<file path="config.mk">
export PLATFORM = ihp-sg13g2
export DESIGN_NAME = wb_stage_flat
export DESIGN_NICKNAME = d
export VERILOG_FILES = /design/src/rtl/wb_stage_pkg.sv /design/src/rtl/wb_stage_if.sv /design/src/rtl/wb_stage_load_align.sv /design/src/rtl/wb_stage.sv /design/src/flat_wrapper.sv
export SDC_FILE = /design/constraint.sdc
export NUM_CORES = 1
export LEC_CHECK = 0
export ABC_AREA = 1
export BUFFER_PORTS_ARGS = -buffer_cell sg13g2_buf_2
export CORE_AREA = 20 20 212 196
export DETAILED_ROUTE_END_ITERATION = 16
export DIE_AREA = 0 0 232 216
export HOLD_SLACK_MARGIN = 0.1
export PLACE_DENSITY_LB_ADDON = 0.1
export SYNTH_ARGS = -nofsm -noshare
export SYNTH_HDL_FRONTEND = slang
export SYNTH_SLANG_ARGS = --single-unit
</file>
<file path="constraint.sdc">
create_clock -name clk -period 1.89 [get_ports clk]
set_input_delay 0.0945 -clock clk [delete_from_list [all_inputs] [get_ports clk]]
set_output_delay 0.0945 -clock clk [all_outputs]
set_load 0.02 [all_outputs]
</file>
<file path="src/rtl/wb_stage_pkg.sv">
// Shared writeback-stage encodings: load size, write-data source and FSM state.
package cpu_consts;

    typedef enum logic [1:0] {
        BYTE      = 2'd0,
        HALF_WORD = 2'd1,
        WORD      = 2'd2,
        DOUBLE    = 2'd3
    } byte_en_t;

    typedef enum logic [1:0] {
        ALU = 2'd0,
        MEM = 2'd1,
        IMM = 2'd2,
        PC  = 2'd3
    } wr_src_t;

    typedef enum logic {
        IDLE     = 1'b0,
        WAIT_MEM = 1'b1
    } wb_state_t;

endpackage

</file>
<file path="src/rtl/wb_stage_if.sv">
// Memory-stage -> writeback handshake, load response and register-file write port.
// Optional WB_RETIRE_CNT_EN adds the retired-instruction counter signal.
interface wb_stage_if #(
    parameter int XLEN     = 64,
    parameter int NUM_REGS = 32
);
    localparam int RA_W  = $clog2(NUM_REGS);
    localparam int IDX_W = $clog2(XLEN/8);

    logic             wb_valid_i;
    logic             wb_ready_o;
    logic [RA_W-1:0]  rd_addr_i;
    logic             rd_wr_en_i;
    logic [1:0]       rf_wr_data_src_i;
    logic [XLEN-1:0]  alu_res_i;
    logic [XLEN-1:0]  instr_imm_i;
    logic [XLEN-1:0]  pc_val_i;
    logic [1:0]       data_byte_en_i;
    logic             data_zero_extnd_i;
    logic [IDX_W-1:0] data_mem_row_idx_i;
    logic             mem_rsp_valid_i;
    logic [XLEN-1:0]  mem_rsp_data_i;
    logic             rf_wr_en_o;
    logic [RA_W-1:0]  rf_wr_addr_o;
    logic [XLEN-1:0]  rf_wr_data_o;
    logic             rsp_unexp_o;
`ifdef WB_RETIRE_CNT_EN
    logic [63:0]      retire_cnt_o;
`endif

    modport master (
        output wb_valid_i, rd_addr_i, rd_wr_en_i, rf_wr_data_src_i, alu_res_i,
               instr_imm_i, pc_val_i, data_byte_en_i, data_zero_extnd_i,
               data_mem_row_idx_i, mem_rsp_valid_i, mem_rsp_data_i,
        input  wb_ready_o, rf_wr_en_o, rf_wr_addr_o, rf_wr_data_o, rsp_unexp_o
`ifdef WB_RETIRE_CNT_EN
        , input retire_cnt_o
`endif
    );

    modport slave (
        input  wb_valid_i, rd_addr_i, rd_wr_en_i, rf_wr_data_src_i, alu_res_i,
               instr_imm_i, pc_val_i, data_byte_en_i, data_zero_extnd_i,
               data_mem_row_idx_i, mem_rsp_valid_i, mem_rsp_data_i,
        output wb_ready_o, rf_wr_en_o, rf_wr_addr_o, rf_wr_data_o, rsp_unexp_o
`ifdef WB_RETIRE_CNT_EN
        , output retire_cnt_o
`endif
    );

endinterface

</file>
<file path="src/rtl/wb_stage_load_align.sv">
// Load data alignment: shift the memory row down to the addressed byte, truncate, extend.
module wb_load_align
    import cpu_consts::*;
#(
    parameter int XLEN  = 64,
    parameter int IDX_W = $clog2(XLEN/8)
) (
    input  logic [XLEN-1:0]  row,
    input  logic [IDX_W-1:0] idx,
    input  byte_en_t         size,
    input  logic             zext,
    output logic [XLEN-1:0]  data
);
    logic [XLEN-1:0] shifted;
    logic [XLEN-1:0] word_ext;

    assign shifted  = row >> {idx, 3'b000};
    assign word_ext = zext ? XLEN'(shifted[31:0]) : XLEN'($signed(shifted[31:0]));

    always_comb begin
        data = word_ext;
        case (size)
            BYTE:      data = zext ? XLEN'(shifted[7:0])  : XLEN'($signed(shifted[7:0]));
            HALF_WORD: data = zext ? XLEN'(shifted[15:0]) : XLEN'($signed(shifted[15:0]));
            WORD:      data = word_ext;
            // a 32-bit datapath has no doubleword, so it falls back to a word load
            DOUBLE:    data = (XLEN == 32) ? word_ext : shifted;
            default:   data = word_ext;
        endcase
    end

endmodule

</file>
<file path="src/rtl/wb_stage.sv">
// Registered, handshaked writeback stage with a variable-latency load wait state.
// Define WB_RETIRE_CNT_EN to add the 64-bit retired-instruction counter.
module wb_stage
    import cpu_consts::*;
#(
    parameter int XLEN     = 64,
    parameter int NUM_REGS = 32
) (
    input  logic     clk,
    input  logic     resetn,
    wb_stage_if.slave bus
);
    localparam int RA_W  = $clog2(NUM_REGS);
    localparam int IDX_W = $clog2(XLEN/8);

    wb_state_t        state_q, state_d;
    logic [RA_W-1:0]  pend_rd_q;
    logic             pend_we_q;
    byte_en_t         pend_sz_q;
    logic             pend_zx_q;
    logic [IDX_W-1:0] pend_idx_q;

    logic             ready, acc, is_mem;
    logic             complete, capture, take_rsp, sel_pend, unexp_d;
    logic [RA_W-1:0]  wr_rd;
    logic             wr_we;
    logic [XLEN-1:0]  src_data, load_data, wr_data;
    logic [IDX_W-1:0] al_idx;
    byte_en_t         al_sz;
    logic             al_zx;

    assign ready  = resetn && (state_q == IDLE);
    assign acc    = bus.wb_valid_i && ready;
    assign is_mem = wr_src_t'(bus.rf_wr_data_src_i) == MEM;

    always_ff @(posedge clk or negedge resetn) begin
        if (!resetn) state_q <= IDLE;
        else         state_q <= state_d;
    end

    always_comb begin
        state_d  = state_q;
        complete = 1'b0;
        capture  = 1'b0;
        take_rsp = 1'b0;
        sel_pend = 1'b0;
        unexp_d  = 1'b0;
        case (state_q)
            IDLE: begin
                if (acc && !is_mem) begin
                    complete = 1'b1;
                end else if (acc && bus.mem_rsp_valid_i) begin
                    complete = 1'b1;
                    take_rsp = 1'b1;
                end else if (acc) begin
                    capture = 1'b1;
                    state_d = WAIT_MEM;
                end
                // a response with no load to consume it is dropped and flagged
                if (bus.mem_rsp_valid_i && !(acc && is_mem)) unexp_d = 1'b1;
            end
            WAIT_MEM: begin
                if (bus.mem_rsp_valid_i) begin
                    complete = 1'b1;
                    take_rsp = 1'b1;
                    sel_pend = 1'b1;
                    state_d  = IDLE;
                end
            end
            default: state_d = IDLE;
        endcase
    end

    assign al_idx = sel_pend ? pend_idx_q : bus.data_mem_row_idx_i;
    assign al_sz  = sel_pend ? pend_sz_q  : byte_en_t'(bus.data_byte_en_i);
    assign al_zx  = sel_pend ? pend_zx_q  : bus.data_zero_extnd_i;
    assign wr_rd  = sel_pend ? pend_rd_q  : bus.rd_addr_i;
    assign wr_we  = sel_pend ? pend_we_q  : bus.rd_wr_en_i;

    wb_load_align #(.XLEN(XLEN), .IDX_W(IDX_W)) u_align (
        .row  (bus.mem_rsp_data_i),
        .idx  (al_idx),
        .size (al_sz),
        .zext (al_zx),
        .data (load_data)
    );

    always_comb begin
        src_data = '0;
        case (wr_src_t'(bus.rf_wr_data_src_i))
            ALU:     src_data = bus.alu_res_i;
            IMM:     src_data = bus.instr_imm_i;
            PC:      src_data = bus.pc_val_i;
            default: src_data = '0;
        endcase
    end

    assign wr_data = take_rsp ? load_data : src_data;

    always_ff @(posedge clk or negedge resetn) begin
        if (!resetn) begin
            bus.rf_wr_en_o   <= 1'b0;
            bus.rf_wr_addr_o <= '0;
            bus.rf_wr_data_o <= '0;
            bus.rsp_unexp_o  <= 1'b0;
            pend_rd_q        <= '0;
            pend_we_q        <= 1'b0;
            pend_sz_q        <= BYTE;
            pend_zx_q        <= 1'b0;
            pend_idx_q       <= '0;
        end else begin
            bus.rf_wr_en_o  <= complete && wr_we && (wr_rd != '0);
            bus.rsp_unexp_o <= unexp_d;
            if (complete) begin
                bus.rf_wr_addr_o <= wr_rd;
                bus.rf_wr_data_o <= wr_data;
            end
            if (capture) begin
                pend_rd_q  <= bus.rd_addr_i;
                pend_we_q  <= bus.rd_wr_en_i;
                pend_sz_q  <= byte_en_t'(bus.data_byte_en_i);
                pend_zx_q  <= bus.data_zero_extnd_i;
                pend_idx_q <= bus.data_mem_row_idx_i;
            end
        end
    end

    assign bus.wb_ready_o = ready;

`ifdef WB_RETIRE_CNT_EN
    logic [63:0] retire_cnt_q;

    // counts every completion, including x0 and non-writing instructions
    always_ff @(posedge clk or negedge resetn) begin
        if (!resetn)       retire_cnt_q <= '0;
        else if (complete) retire_cnt_q <= retire_cnt_q + 64'd1;
    end

    assign bus.retire_cnt_o = retire_cnt_q;
`endif

endmodule

</file>
<file path="src/flat_wrapper.sv">
// flat-port wrapper written by rule: the top's interface ports become plain ports
module wb_stage_flat import cpu_consts::*;
#(
    parameter int XLEN     = 64,
    parameter int NUM_REGS = 32
)
  (clk, resetn, bus_wb_valid_i, bus_rd_addr_i, bus_rd_wr_en_i, bus_rf_wr_data_src_i, bus_alu_res_i, bus_instr_imm_i, bus_pc_val_i, bus_data_byte_en_i, bus_data_zero_extnd_i, bus_data_mem_row_idx_i, bus_mem_rsp_valid_i, bus_mem_rsp_data_i, bus_wb_ready_o, bus_rf_wr_en_o, bus_rf_wr_addr_o, bus_rf_wr_data_o, bus_rsp_unexp_o);
  wb_stage_if #(.XLEN(XLEN), .NUM_REGS(NUM_REGS)) bus_i ();
  input  logic clk;
  input  logic resetn;
  input wire logic [$bits(bus_i.wb_valid_i)-1:0] bus_wb_valid_i;
  input wire logic [$bits(bus_i.rd_addr_i)-1:0] bus_rd_addr_i;
  input wire logic [$bits(bus_i.rd_wr_en_i)-1:0] bus_rd_wr_en_i;
  input wire logic [$bits(bus_i.rf_wr_data_src_i)-1:0] bus_rf_wr_data_src_i;
  input wire logic [$bits(bus_i.alu_res_i)-1:0] bus_alu_res_i;
  input wire logic [$bits(bus_i.instr_imm_i)-1:0] bus_instr_imm_i;
  input wire logic [$bits(bus_i.pc_val_i)-1:0] bus_pc_val_i;
  input wire logic [$bits(bus_i.data_byte_en_i)-1:0] bus_data_byte_en_i;
  input wire logic [$bits(bus_i.data_zero_extnd_i)-1:0] bus_data_zero_extnd_i;
  input wire logic [$bits(bus_i.data_mem_row_idx_i)-1:0] bus_data_mem_row_idx_i;
  input wire logic [$bits(bus_i.mem_rsp_valid_i)-1:0] bus_mem_rsp_valid_i;
  input wire logic [$bits(bus_i.mem_rsp_data_i)-1:0] bus_mem_rsp_data_i;
  output wire logic [$bits(bus_i.wb_ready_o)-1:0] bus_wb_ready_o;
  output wire logic [$bits(bus_i.rf_wr_en_o)-1:0] bus_rf_wr_en_o;
  output wire logic [$bits(bus_i.rf_wr_addr_o)-1:0] bus_rf_wr_addr_o;
  output wire logic [$bits(bus_i.rf_wr_data_o)-1:0] bus_rf_wr_data_o;
  output wire logic [$bits(bus_i.rsp_unexp_o)-1:0] bus_rsp_unexp_o;
  assign bus_i.wb_valid_i = bus_wb_valid_i;
  assign bus_i.rd_addr_i = bus_rd_addr_i;
  assign bus_i.rd_wr_en_i = bus_rd_wr_en_i;
  assign bus_i.rf_wr_data_src_i = bus_rf_wr_data_src_i;
  assign bus_i.alu_res_i = bus_alu_res_i;
  assign bus_i.instr_imm_i = bus_instr_imm_i;
  assign bus_i.pc_val_i = bus_pc_val_i;
  assign bus_i.data_byte_en_i = bus_data_byte_en_i;
  assign bus_i.data_zero_extnd_i = bus_data_zero_extnd_i;
  assign bus_i.data_mem_row_idx_i = bus_data_mem_row_idx_i;
  assign bus_i.mem_rsp_valid_i = bus_mem_rsp_valid_i;
  assign bus_i.mem_rsp_data_i = bus_mem_rsp_data_i;
  assign bus_wb_ready_o = bus_i.wb_ready_o;
  assign bus_rf_wr_en_o = bus_i.rf_wr_en_o;
  assign bus_rf_wr_addr_o = bus_i.rf_wr_addr_o;
  assign bus_rf_wr_data_o = bus_i.rf_wr_data_o;
  assign bus_rsp_unexp_o = bus_i.rsp_unexp_o;
  wb_stage #(.XLEN(XLEN), .NUM_REGS(NUM_REGS)) u_core (.clk(clk), .resetn(resetn), .bus(bus_i));
endmodule
</file>
==> summary.md, run 1 <==
| Metric | Value |
|---|---|
| Status | `complete, but fails checks` |
| Failing checks | `max-fanout violations` |
| Final GP Congestion | `0.605` |
| Critical Setup Path Class | `reg -> reg` |
| DP Worst Slack | `0.0293 ns` |
| Top-area cell type share of the netlist area | `0.316` |
| Netlist cell types | `27` |
| Leak Pwr | `0.982 µW` |
| Maxcap violations | `0` |
| Max VDD drop | `11500 µV` |
| Req. time, crit path | `2.08 ns` |
| Register area share after synthesis | `0.316` |
| Core Area | `32600 µm²` |
| 1st-iter DRT viols | `582` |
| Most frequent cell after synthesis | `nand2_1` |
| # rows | `45` |
| Clk slew on worst S/H paths | `0.03 ns` |
| Hold WC Path Type | `in -> reg` |
| CTS Buffer Depth | `2` |
| Worst hold start | `bus_alu_res_i[17]` |
| Number of global-route vias before repair | `9857` |
| Synth top cells by count | `nand2_1, a21oi_1, nand3_1, o21ai_1, dfrbpq_1` |
| Crit-path max cell delay | `0.23 ns` |
| CTS H-tree lvls | `4` |
| Syn. warnings | `1` |
| Syn_area_per_cell | `11.6 µm²` |
| Ports | `346` |
| DIE HEIGHT | `216 µm` |
| Power Density | `355 nW/µm²` |
| CTS Sinks | `84` |
| Worst clock skew | `0.00746 ns` |
| Final period util | `0.938` |
| Final setup viols | `0` |
| Most used DFF post-synth | `dfrbpq_1` |
| Die area | `50100 µm²` |
| IO buf count | `345` |
| Register bit count reported by yosys | `84` |
| Setup crit start | `u_core.state_q$_DFF_PN0_` |
| Share of layout cells above drive strength 1 | `0.250` |
| CP Cell Sequence | `nand2_2 > buf_1 > a21oi_1 > buf_1 > buf_2 > buf_2 > buf_2 > a21oi_1 > o21ai_1 > nand3_1 > nand2_1 > nand2_1` |
| First-pass GRT wire length | `72600 µm` |
| Post-Syn Instances | `1126` |
| GRT Util Overall | `0.129` |
| CTS Buf Count | `17` |
| CTS tree | `built` |
| N_diodes | `0` |
| Cell Area, Synth | `13000 µm²` |
| Worst Setup Start Kind | `register` |
| Final Instance Area | `18400 µm²` |
| Slew margin rel. | `0.880` |
| Post-Route WL | `50400 µm` |
| Clock Tree Root | `buf_8` |
| P&R area growth vs syn | `41.2%` |
| Placed instance area | `16600 µm²` |
| Worst Path Arrival | `1.96 ns` |
| HPWL after detailed placement | `43100 µm` |
| Slew @ Worst Pin | `0.300 ns` |
| Synth top area cells | `dfrbpq_1, nand2_1, a21oi_1` |
| Crit path capture type | `register` |
| Post-route ant nets | `0` |
| Syn Nets | `1400` |
| Initial antenna violation count | `0` |
| Slowest-stage cell, CP | `dfrbpq_1` |
| Max frequency | `0.564 GHz` |
| Post-route minimum period | `1.77 ns` |
| Synth area leader | `dfrbpq_1` |
| Worst-path fanout max | `8` |
| # fillers | `1982` |
| Well-Tap Cells | `0` |
| GRT overflow | `0` |
| First-pass iteration count of the detailed router | `5` |
| Hold Fails Final Rpt | `0` |
| Vias per inst | `5.80` |
| Clock Latency Late Sink | `0.30 ns` |
| Vias post-DR | `9547` |
| R2R Path Start | `u_core.state_q$_DFF_PN0_` |
| Worst Setup Slack, final | `0.117 ns` |
| WL/cell | `30.6 µm` |
| Most used cell, CP | `buf_2` |
| Final core occ | `0.564` |
| Pins Over Slew Limit | `0` |
| Initial Util | `0.400` |
| Max-fanout violation count | `1` |
| Layout net count | `1910` |
| Number of remaining DRC errors | `0` |
| Die Wd | `232 µm` |
| Largest net degree at the start of global routing | `17` |
-- per-layer routing --
layer	global-route usage	up-vias	wire, µm
Metal3	0.234	259	25700
Metal5	0	-	0
Metal1	-	4878	-
Metal4	0.00180	0	1860
Metal2	0.283	4410	22900
-- timing repair --
item,CTS,global route
setup buffers,0,15
endpoints found under the setup margin,0,60
hold buffers,49,0
gates resized for setup,0,24
hold endpoints to repair,54,0
-- worst max-delay path, delay by kind of cell, from the launching register on --
family | cells | cell delay [ns]
flip-flops | 1 | 0.23
buffers and inverters | 5 | 0.74
AO/OA/AOI/OAI | 3 | 0.30
AND/OR/NAND/NOR | 4 | 0.39
-- stage by stage --
step	setup TNS, ns	hold WS [ns]	total power, µW	std cells
after global routing	-0.0168	0.124	6800	1646
after detailed placement	0	0.269	4540	1553
final	0	0.113	6530	1646
after floorplan	0	0.150	3760	1126
after CTS	0	0.102	6520	1631
after global placement	0	0.269	4540	1552
-- layout by cell type, fill, tap and decap left out, drive strengths merged --
cell / synthesis / final
a21o: 3 / 3
a21oi: 121 / 121
a221oi: 28 / 28
a22oi: 41 / 41
and3: 1 / 1
buf: 95 / 554
dfrbpq: 84 / 84
dlygate4sd3: 0 / 49
inv: 73 / 85
mux2: 4 / 4
nand2: 336 / 336
nand2b: 29 / 29
nand3: 117 / 117
nand3b: 3 / 3
nor2: 57 / 57
nor2b: 23 / 23
nor3: 7 / 7
o21ai: 103 / 103
or2: 1 / 1
-- path summary, 6_finish.rpt --
check	to	cells past startpoint	slack, ns
worst max-delay path	u_core.bus.rf_wr_data_o[16]$_DFFE_PN0P_	12	0.12
worst min register to register	u_core.bus.rf_wr_data_o[44]$_DFFE_PN0P_	2	0.29
min in group asynchronous	u_core.bus.rf_wr_data_o[58]$_DFFE_PN0P_	3	0.39
worst max register to register	u_core.bus.rf_wr_data_o[16]$_DFFE_PN0P_	12	0.12
max in group asynchronous	u_core.bus.rf_wr_addr_o[1]$_DFFE_PN0P_	6	0.72
worst min-delay path	u_core.bus.rf_wr_data_o[17]$_DFFE_PN0P_	5	0.11
-- where the power goes --
group / internal [µW] / switching (µW)
sequential: 2840 / 130
clock: 1290 / 617
combinational: 691 / 970
-- registers in the layout (all words and copies together) (netlist names), 2 cells and up --
name and cells:
u_core.bus.rf_wr_data_o 64, u_core.pend_idx_q 3, u_core.bus.rf_wr_addr_o 5, u_core.pend_rd_q 5, u_core.pend_sz_q 2
-- kinds of logic (layout without fill, tap and decap cells) --
| logic type | Yosys count | count (layout) | share of synthesized area |
|---|---|---|---|
| AND/OR/NAND/NOR | 574 | 574 | 0.351 |
| AO/OA/AOI/OAI | 296 | 296 | 0.224 |
| flip-flops | 84 | 84 | 0.316 |
| multiplexers | 4 | 4 | 0.00558 |
| buffers and inverters | 168 | 688 | 0.103 |
-- area by class of cell --
class                      count  area [µm²]  share of cell area
multi-input combinational    874        7580               0.412
inverter                      73         405              0.0220
timing repair buffer         586        5470               0.298
clock inverter                12        65.3             0.00355
sequential                    84        4120               0.224
clock buffer                  17         749              0.0408
Power figures use the tool's default switching activity.
==> run 2: changes to the inputs <==
ABC_CLOCK_PERIOD_IN_PS = 1890   (was not set)
CORE_AREA = 20 20 174 238   (was 20 20 212 196)
DIE_AREA = 0 0 194 258   (was 0 0 232 216)
==> summary.md, run 2 (synthesized netlist as in run 1, its figures left out) <==
| Metric | Value |
|---|---|
| Post-route ant nets | `0 (unchanged)` |
| Final GP Congestion | `0.602 (was 0.605)` |
| First-pass iteration count of the detailed router | `5 (unchanged)` |
| Worst hold endpoint | `u_core.bus.rf_wr_data_o[53]$_DFFE_PN0P_ (was u_core.bus.rf_wr_data_o[17]$_DFFE_PN0P_)` |
| Slew margin rel. | `0.863 (was 0.880)` |
| Net Sw Power | `1680 µW (was 1720 µW)` |
| Top Registers | `u_core.bus.rf_wr_data_o: 64 flops, u_core.bus.rf_wr_addr_o: 5 flops, u_core.pend_rd_q: 5 flops (unchanged)` |
| Max VDD drop | `8210 µV (was 11500 µV)` |
| First-pass GRT wire length | `67800 µm (was 72600 µm)` |
| Clock Tree Root | `buf_8 (unchanged)` |
| CTS Buffer Depth | `2 (unchanged)` |
| # rows | `56 (was 45)` |
| Pins Over Slew Limit | `0 (unchanged)` |
| CTS tree | `built (unchanged)` |
| Die Wd | `194 µm (was 232 µm)` |
| GRT Util Overall | `0.124 (was 0.129)` |
| GRT overflow | `0 (unchanged)` |
| Crit-path max cell delay | `0.28 ns (was 0.23 ns)` |
| Commonest non-fill, non-tap cells in the layout | `buf_2, nand2_1, buf_1 (unchanged)` |
| Status | `complete, but fails checks (unchanged)` |
| Vias post-DR | `9591 (was 9547)` |
| CTS Buf Count | `17 (unchanged)` |
| Sw Ratio | `0.258 (was 0.263)` |
| 1st-iter DRT viols | `659 (was 582)` |
| R2R depth | `12 (unchanged)` |
| Clk slew on worst S/H paths | `0.03 ns (about the same)` |
| Cell Int Power | `4810 µW (about the same)` |
| RSZ-0062 raised after global routing | `true` |
| Final setup viols | `0 (unchanged)` |
| DIE HEIGHT | `258 µm (was 216 µm)` |
| Hold Fails Final Rpt | `0 (unchanged)` |
| Post-route minimum period | `1.76 ns (was 1.77 ns)` |
| Layout net count | `1896 (was 1910)` |
| Slowest-stage cell, CP | `o21ai_1 (was dfrbpq_1)` |
| Hold WC Path Type | `in -> reg (unchanged)` |
| Hold path depth | `5 (unchanged)` |
| Initial Util | `0.400 (about the same)` |
| Core Area | `32500 µm² (was 32600 µm²)` |
| Worst clock skew | `0.0125 ns (was 0.00746 ns)` |
| Share of layout cells above drive strength 1 | `0.252 (was 0.250)` |
| Max frequency | `0.568 GHz (was 0.564 GHz)` |
| Initial antenna violation count | `0 (unchanged)` |
| IO buf count | `345 (unchanged)` |
| Critical Setup Path Class | `reg -> reg (unchanged)` |
| Max-fanout violation count | `1 (unchanged)` |
| N_diodes | `0 (unchanged)` |
| R2R Path Start | `u_core.state_q$_DFF_PN0_ (unchanged)` |
| Number of global-route vias before repair | `9076 (was 9857)` |
| Final period util | `0.931 (was 0.938)` |
| Clock Latency Late Sink | `0.30 ns (about the same)` |
| Critical path buffers and inverters | `4 (was 5)` |
| CP Cell Sequence | `nand2_2 > buf_1 > o21ai_1 > nand2_2 > o21ai_1 > nand2_2 > buf_8 > buf_2 > buf_1 > nand3_1 > nand2_1 > nand2_1 (was nand2_2 > buf_1 > a21oi_1 > buf_1 > buf_2 > buf_2 > buf_2 > a21oi_1 > o21ai_1 > nand3_1 > nand2_1 > nand2_1)` |
| Family with the most delay on the worst path | `simple AND/OR/NAND/NOR gates (was buffers and inverters)` |
| R2R setup slack | `0.13 ns (was 0.12 ns)` |
| Well-Tap Cells | `0 (unchanged)` |
| CTS Sinks | `84 (unchanged)` |
| Maxcap violations | `0 (unchanged)` |
| Logic pwr share | `0.250 (was 0.254)` |
| Reg-to-reg endpoint | `u_core.bus.rf_wr_data_o[39]$_DFFE_PN0P_ (was u_core.bus.rf_wr_data_o[16]$_DFFE_PN0P_)` |
| Slew @ Worst Pin | `0.343 ns (was 0.300 ns)` |
| Die area | `50100 µm² (about the same)` |
| Largest register FFs | `64 (unchanged)` |
| Worst Path Arrival | `1.94 ns (was 1.96 ns)` |
| Largest net degree at the start of global routing | `17 (unchanged)` |
| Power Density | `355 nW/µm² (about the same)` |
| Power share of the sequential group | `0.456 (was 0.454)` |
| HPWL after detailed placement | `41400 µm (was 43100 µm)` |
| Most used cell, CP | `nand2_2 (was buf_2)` |
| Total power | `6480 µW (was 6530 µW)` |
| Ports | `346 (unchanged)` |
| Failing checks | `max-fanout violations (unchanged)` |
| Post-Route WL | `48400 µm (was 50400 µm)` |
| P&R area growth vs syn | `40.1% (was 41.2%)` |
| WL/cell | `29.6 µm (was 30.6 µm)` |
| Worst-path fanout max | `8 (unchanged)` |
| CTS H-tree lvls | `4 (unchanged)` |
| Placed cells | `1550 (was 1553)` |
| Req. time, crit path | `2.07 ns (was 2.08 ns)` |
| Worst Setup Start Kind | `register (unchanged)` |
| Number of remaining DRC errors | `0 (unchanged)` |
| Worst hold start | `bus_instr_imm_i[53] (was bus_alu_res_i[17])` |
| Most common cell after layout, fill and taps aside | `buf_2 (unchanged)` |
| Post-Layout Cell Count | `1632 (was 1646)` |
| Vias per inst | `5.88 (was 5.80)` |
| Crit path capture type | `register (unchanged)` |
| Power share of the clock group | `0.294 (was 0.291)` |
| Biggest register | `u_core.bus.rf_wr_data_o (unchanged)` |
| Leak Pwr | `0.989 µW (was 0.982 µW)` |
[run 2: timing repair]
| action | in CTS | in global routing |
|---|---|---|
| hold endpoints to repair | 46 | 0 |
| hold buffers | 42 | 0 |
| endpoints found under the setup margin | 0 | 25 |
| setup buffers | 0 | 11 |
| gates resized for setup | 0 | 6 |
[run 2: worst max-delay path by stage]
stage	start	endpoint	slack, ns	cells after the start
final	u_core.state_q$_DFF_PN0_	u_core.bus.rf_wr_data_o[39]$_DFFE_PN0P_	0.13	12
after global routing	u_core.state_q$_DFF_PN0_	u_core.bus.rf_wr_data_o[39]$_DFFE_PN0P_	-0.03	12
after CTS	u_core.state_q$_DFF_PN0_	u_core.bus.rf_wr_data_o[44]$_DFFE_PN0P_	0.02	13
after detailed placement	u_core.state_q$_DFF_PN0_	u_core.bus.rf_wr_data_o[38]$_DFFE_PN0P_	0.02	13
after global placement	u_core.state_q$_DFF_PN0_	u_core.bus.rf_wr_data_o[62]$_DFFE_PN0P_	0.14	13
after floorplan	u_core.state_q$_DFF_PN0_	u_core.bus.rf_wr_data_o[8]$_DFFE_PN0P_	0.50	12
[run 2: area by class of cell]
class	instances	area, µm²
Inverter	73	406
Clock buffer	17	749
Multi-Input combinational cell	874	7560
Fill cell	1994	14300
Timing Repair Buffer	572	5340
Clock inverter	12	65.3
Sequential cell	84	4120
[run 2: power groups by stage]
stage               sequential, µW  clock (µW)  combinational [µW]
floorplan                     3110           0                 649
global placement              2970           0                1550
detailed placement            2970           0                1550
CTS                           2960        1930                1610
global route                  2980        2000                1770
finish                        2960        1910                1620
[run 2: worst reg2reg max path, stage delays in order, from the launching register on]
cell,delay [ns]
dfrbpq_1,0.23
nand2_2,0.13
buf_1,0.15
o21ai_1,0.28
nand2_2,0.11
o21ai_1,0.12
nand2_2,0.15
buf_8,0.11
buf_2,0.10
buf_1,0.10
nand3_1,0.06
nand2_1,0.07
nand2_1,0.04
[run 2: through the flow]
stage	setup slack, ns	TNS [ns]	hold WS (ns)	cell area (µm²)	utilization
finish	0.130	0	0.105	18200	0.561
detailed placement	0.0229	0	0.262	16600	0.512
global route	-0.0278	-0.144	0.108	18200	0.561
global placement	0.137	0	0.269	16600	0.511
floorplan	0.496	0	0.150	13000	-
CTS	0.0189	0	0.100	18100	0.558
[run 2: per-layer routing]
layer	routed length (µm)	vias to the layer above	GRT usage
Metal3	20100	339	0.180
Metal1	-	4847	-
Metal5	0	-	0
Metal4	2670	0	0.00575
Metal2	25600	4405	0.327
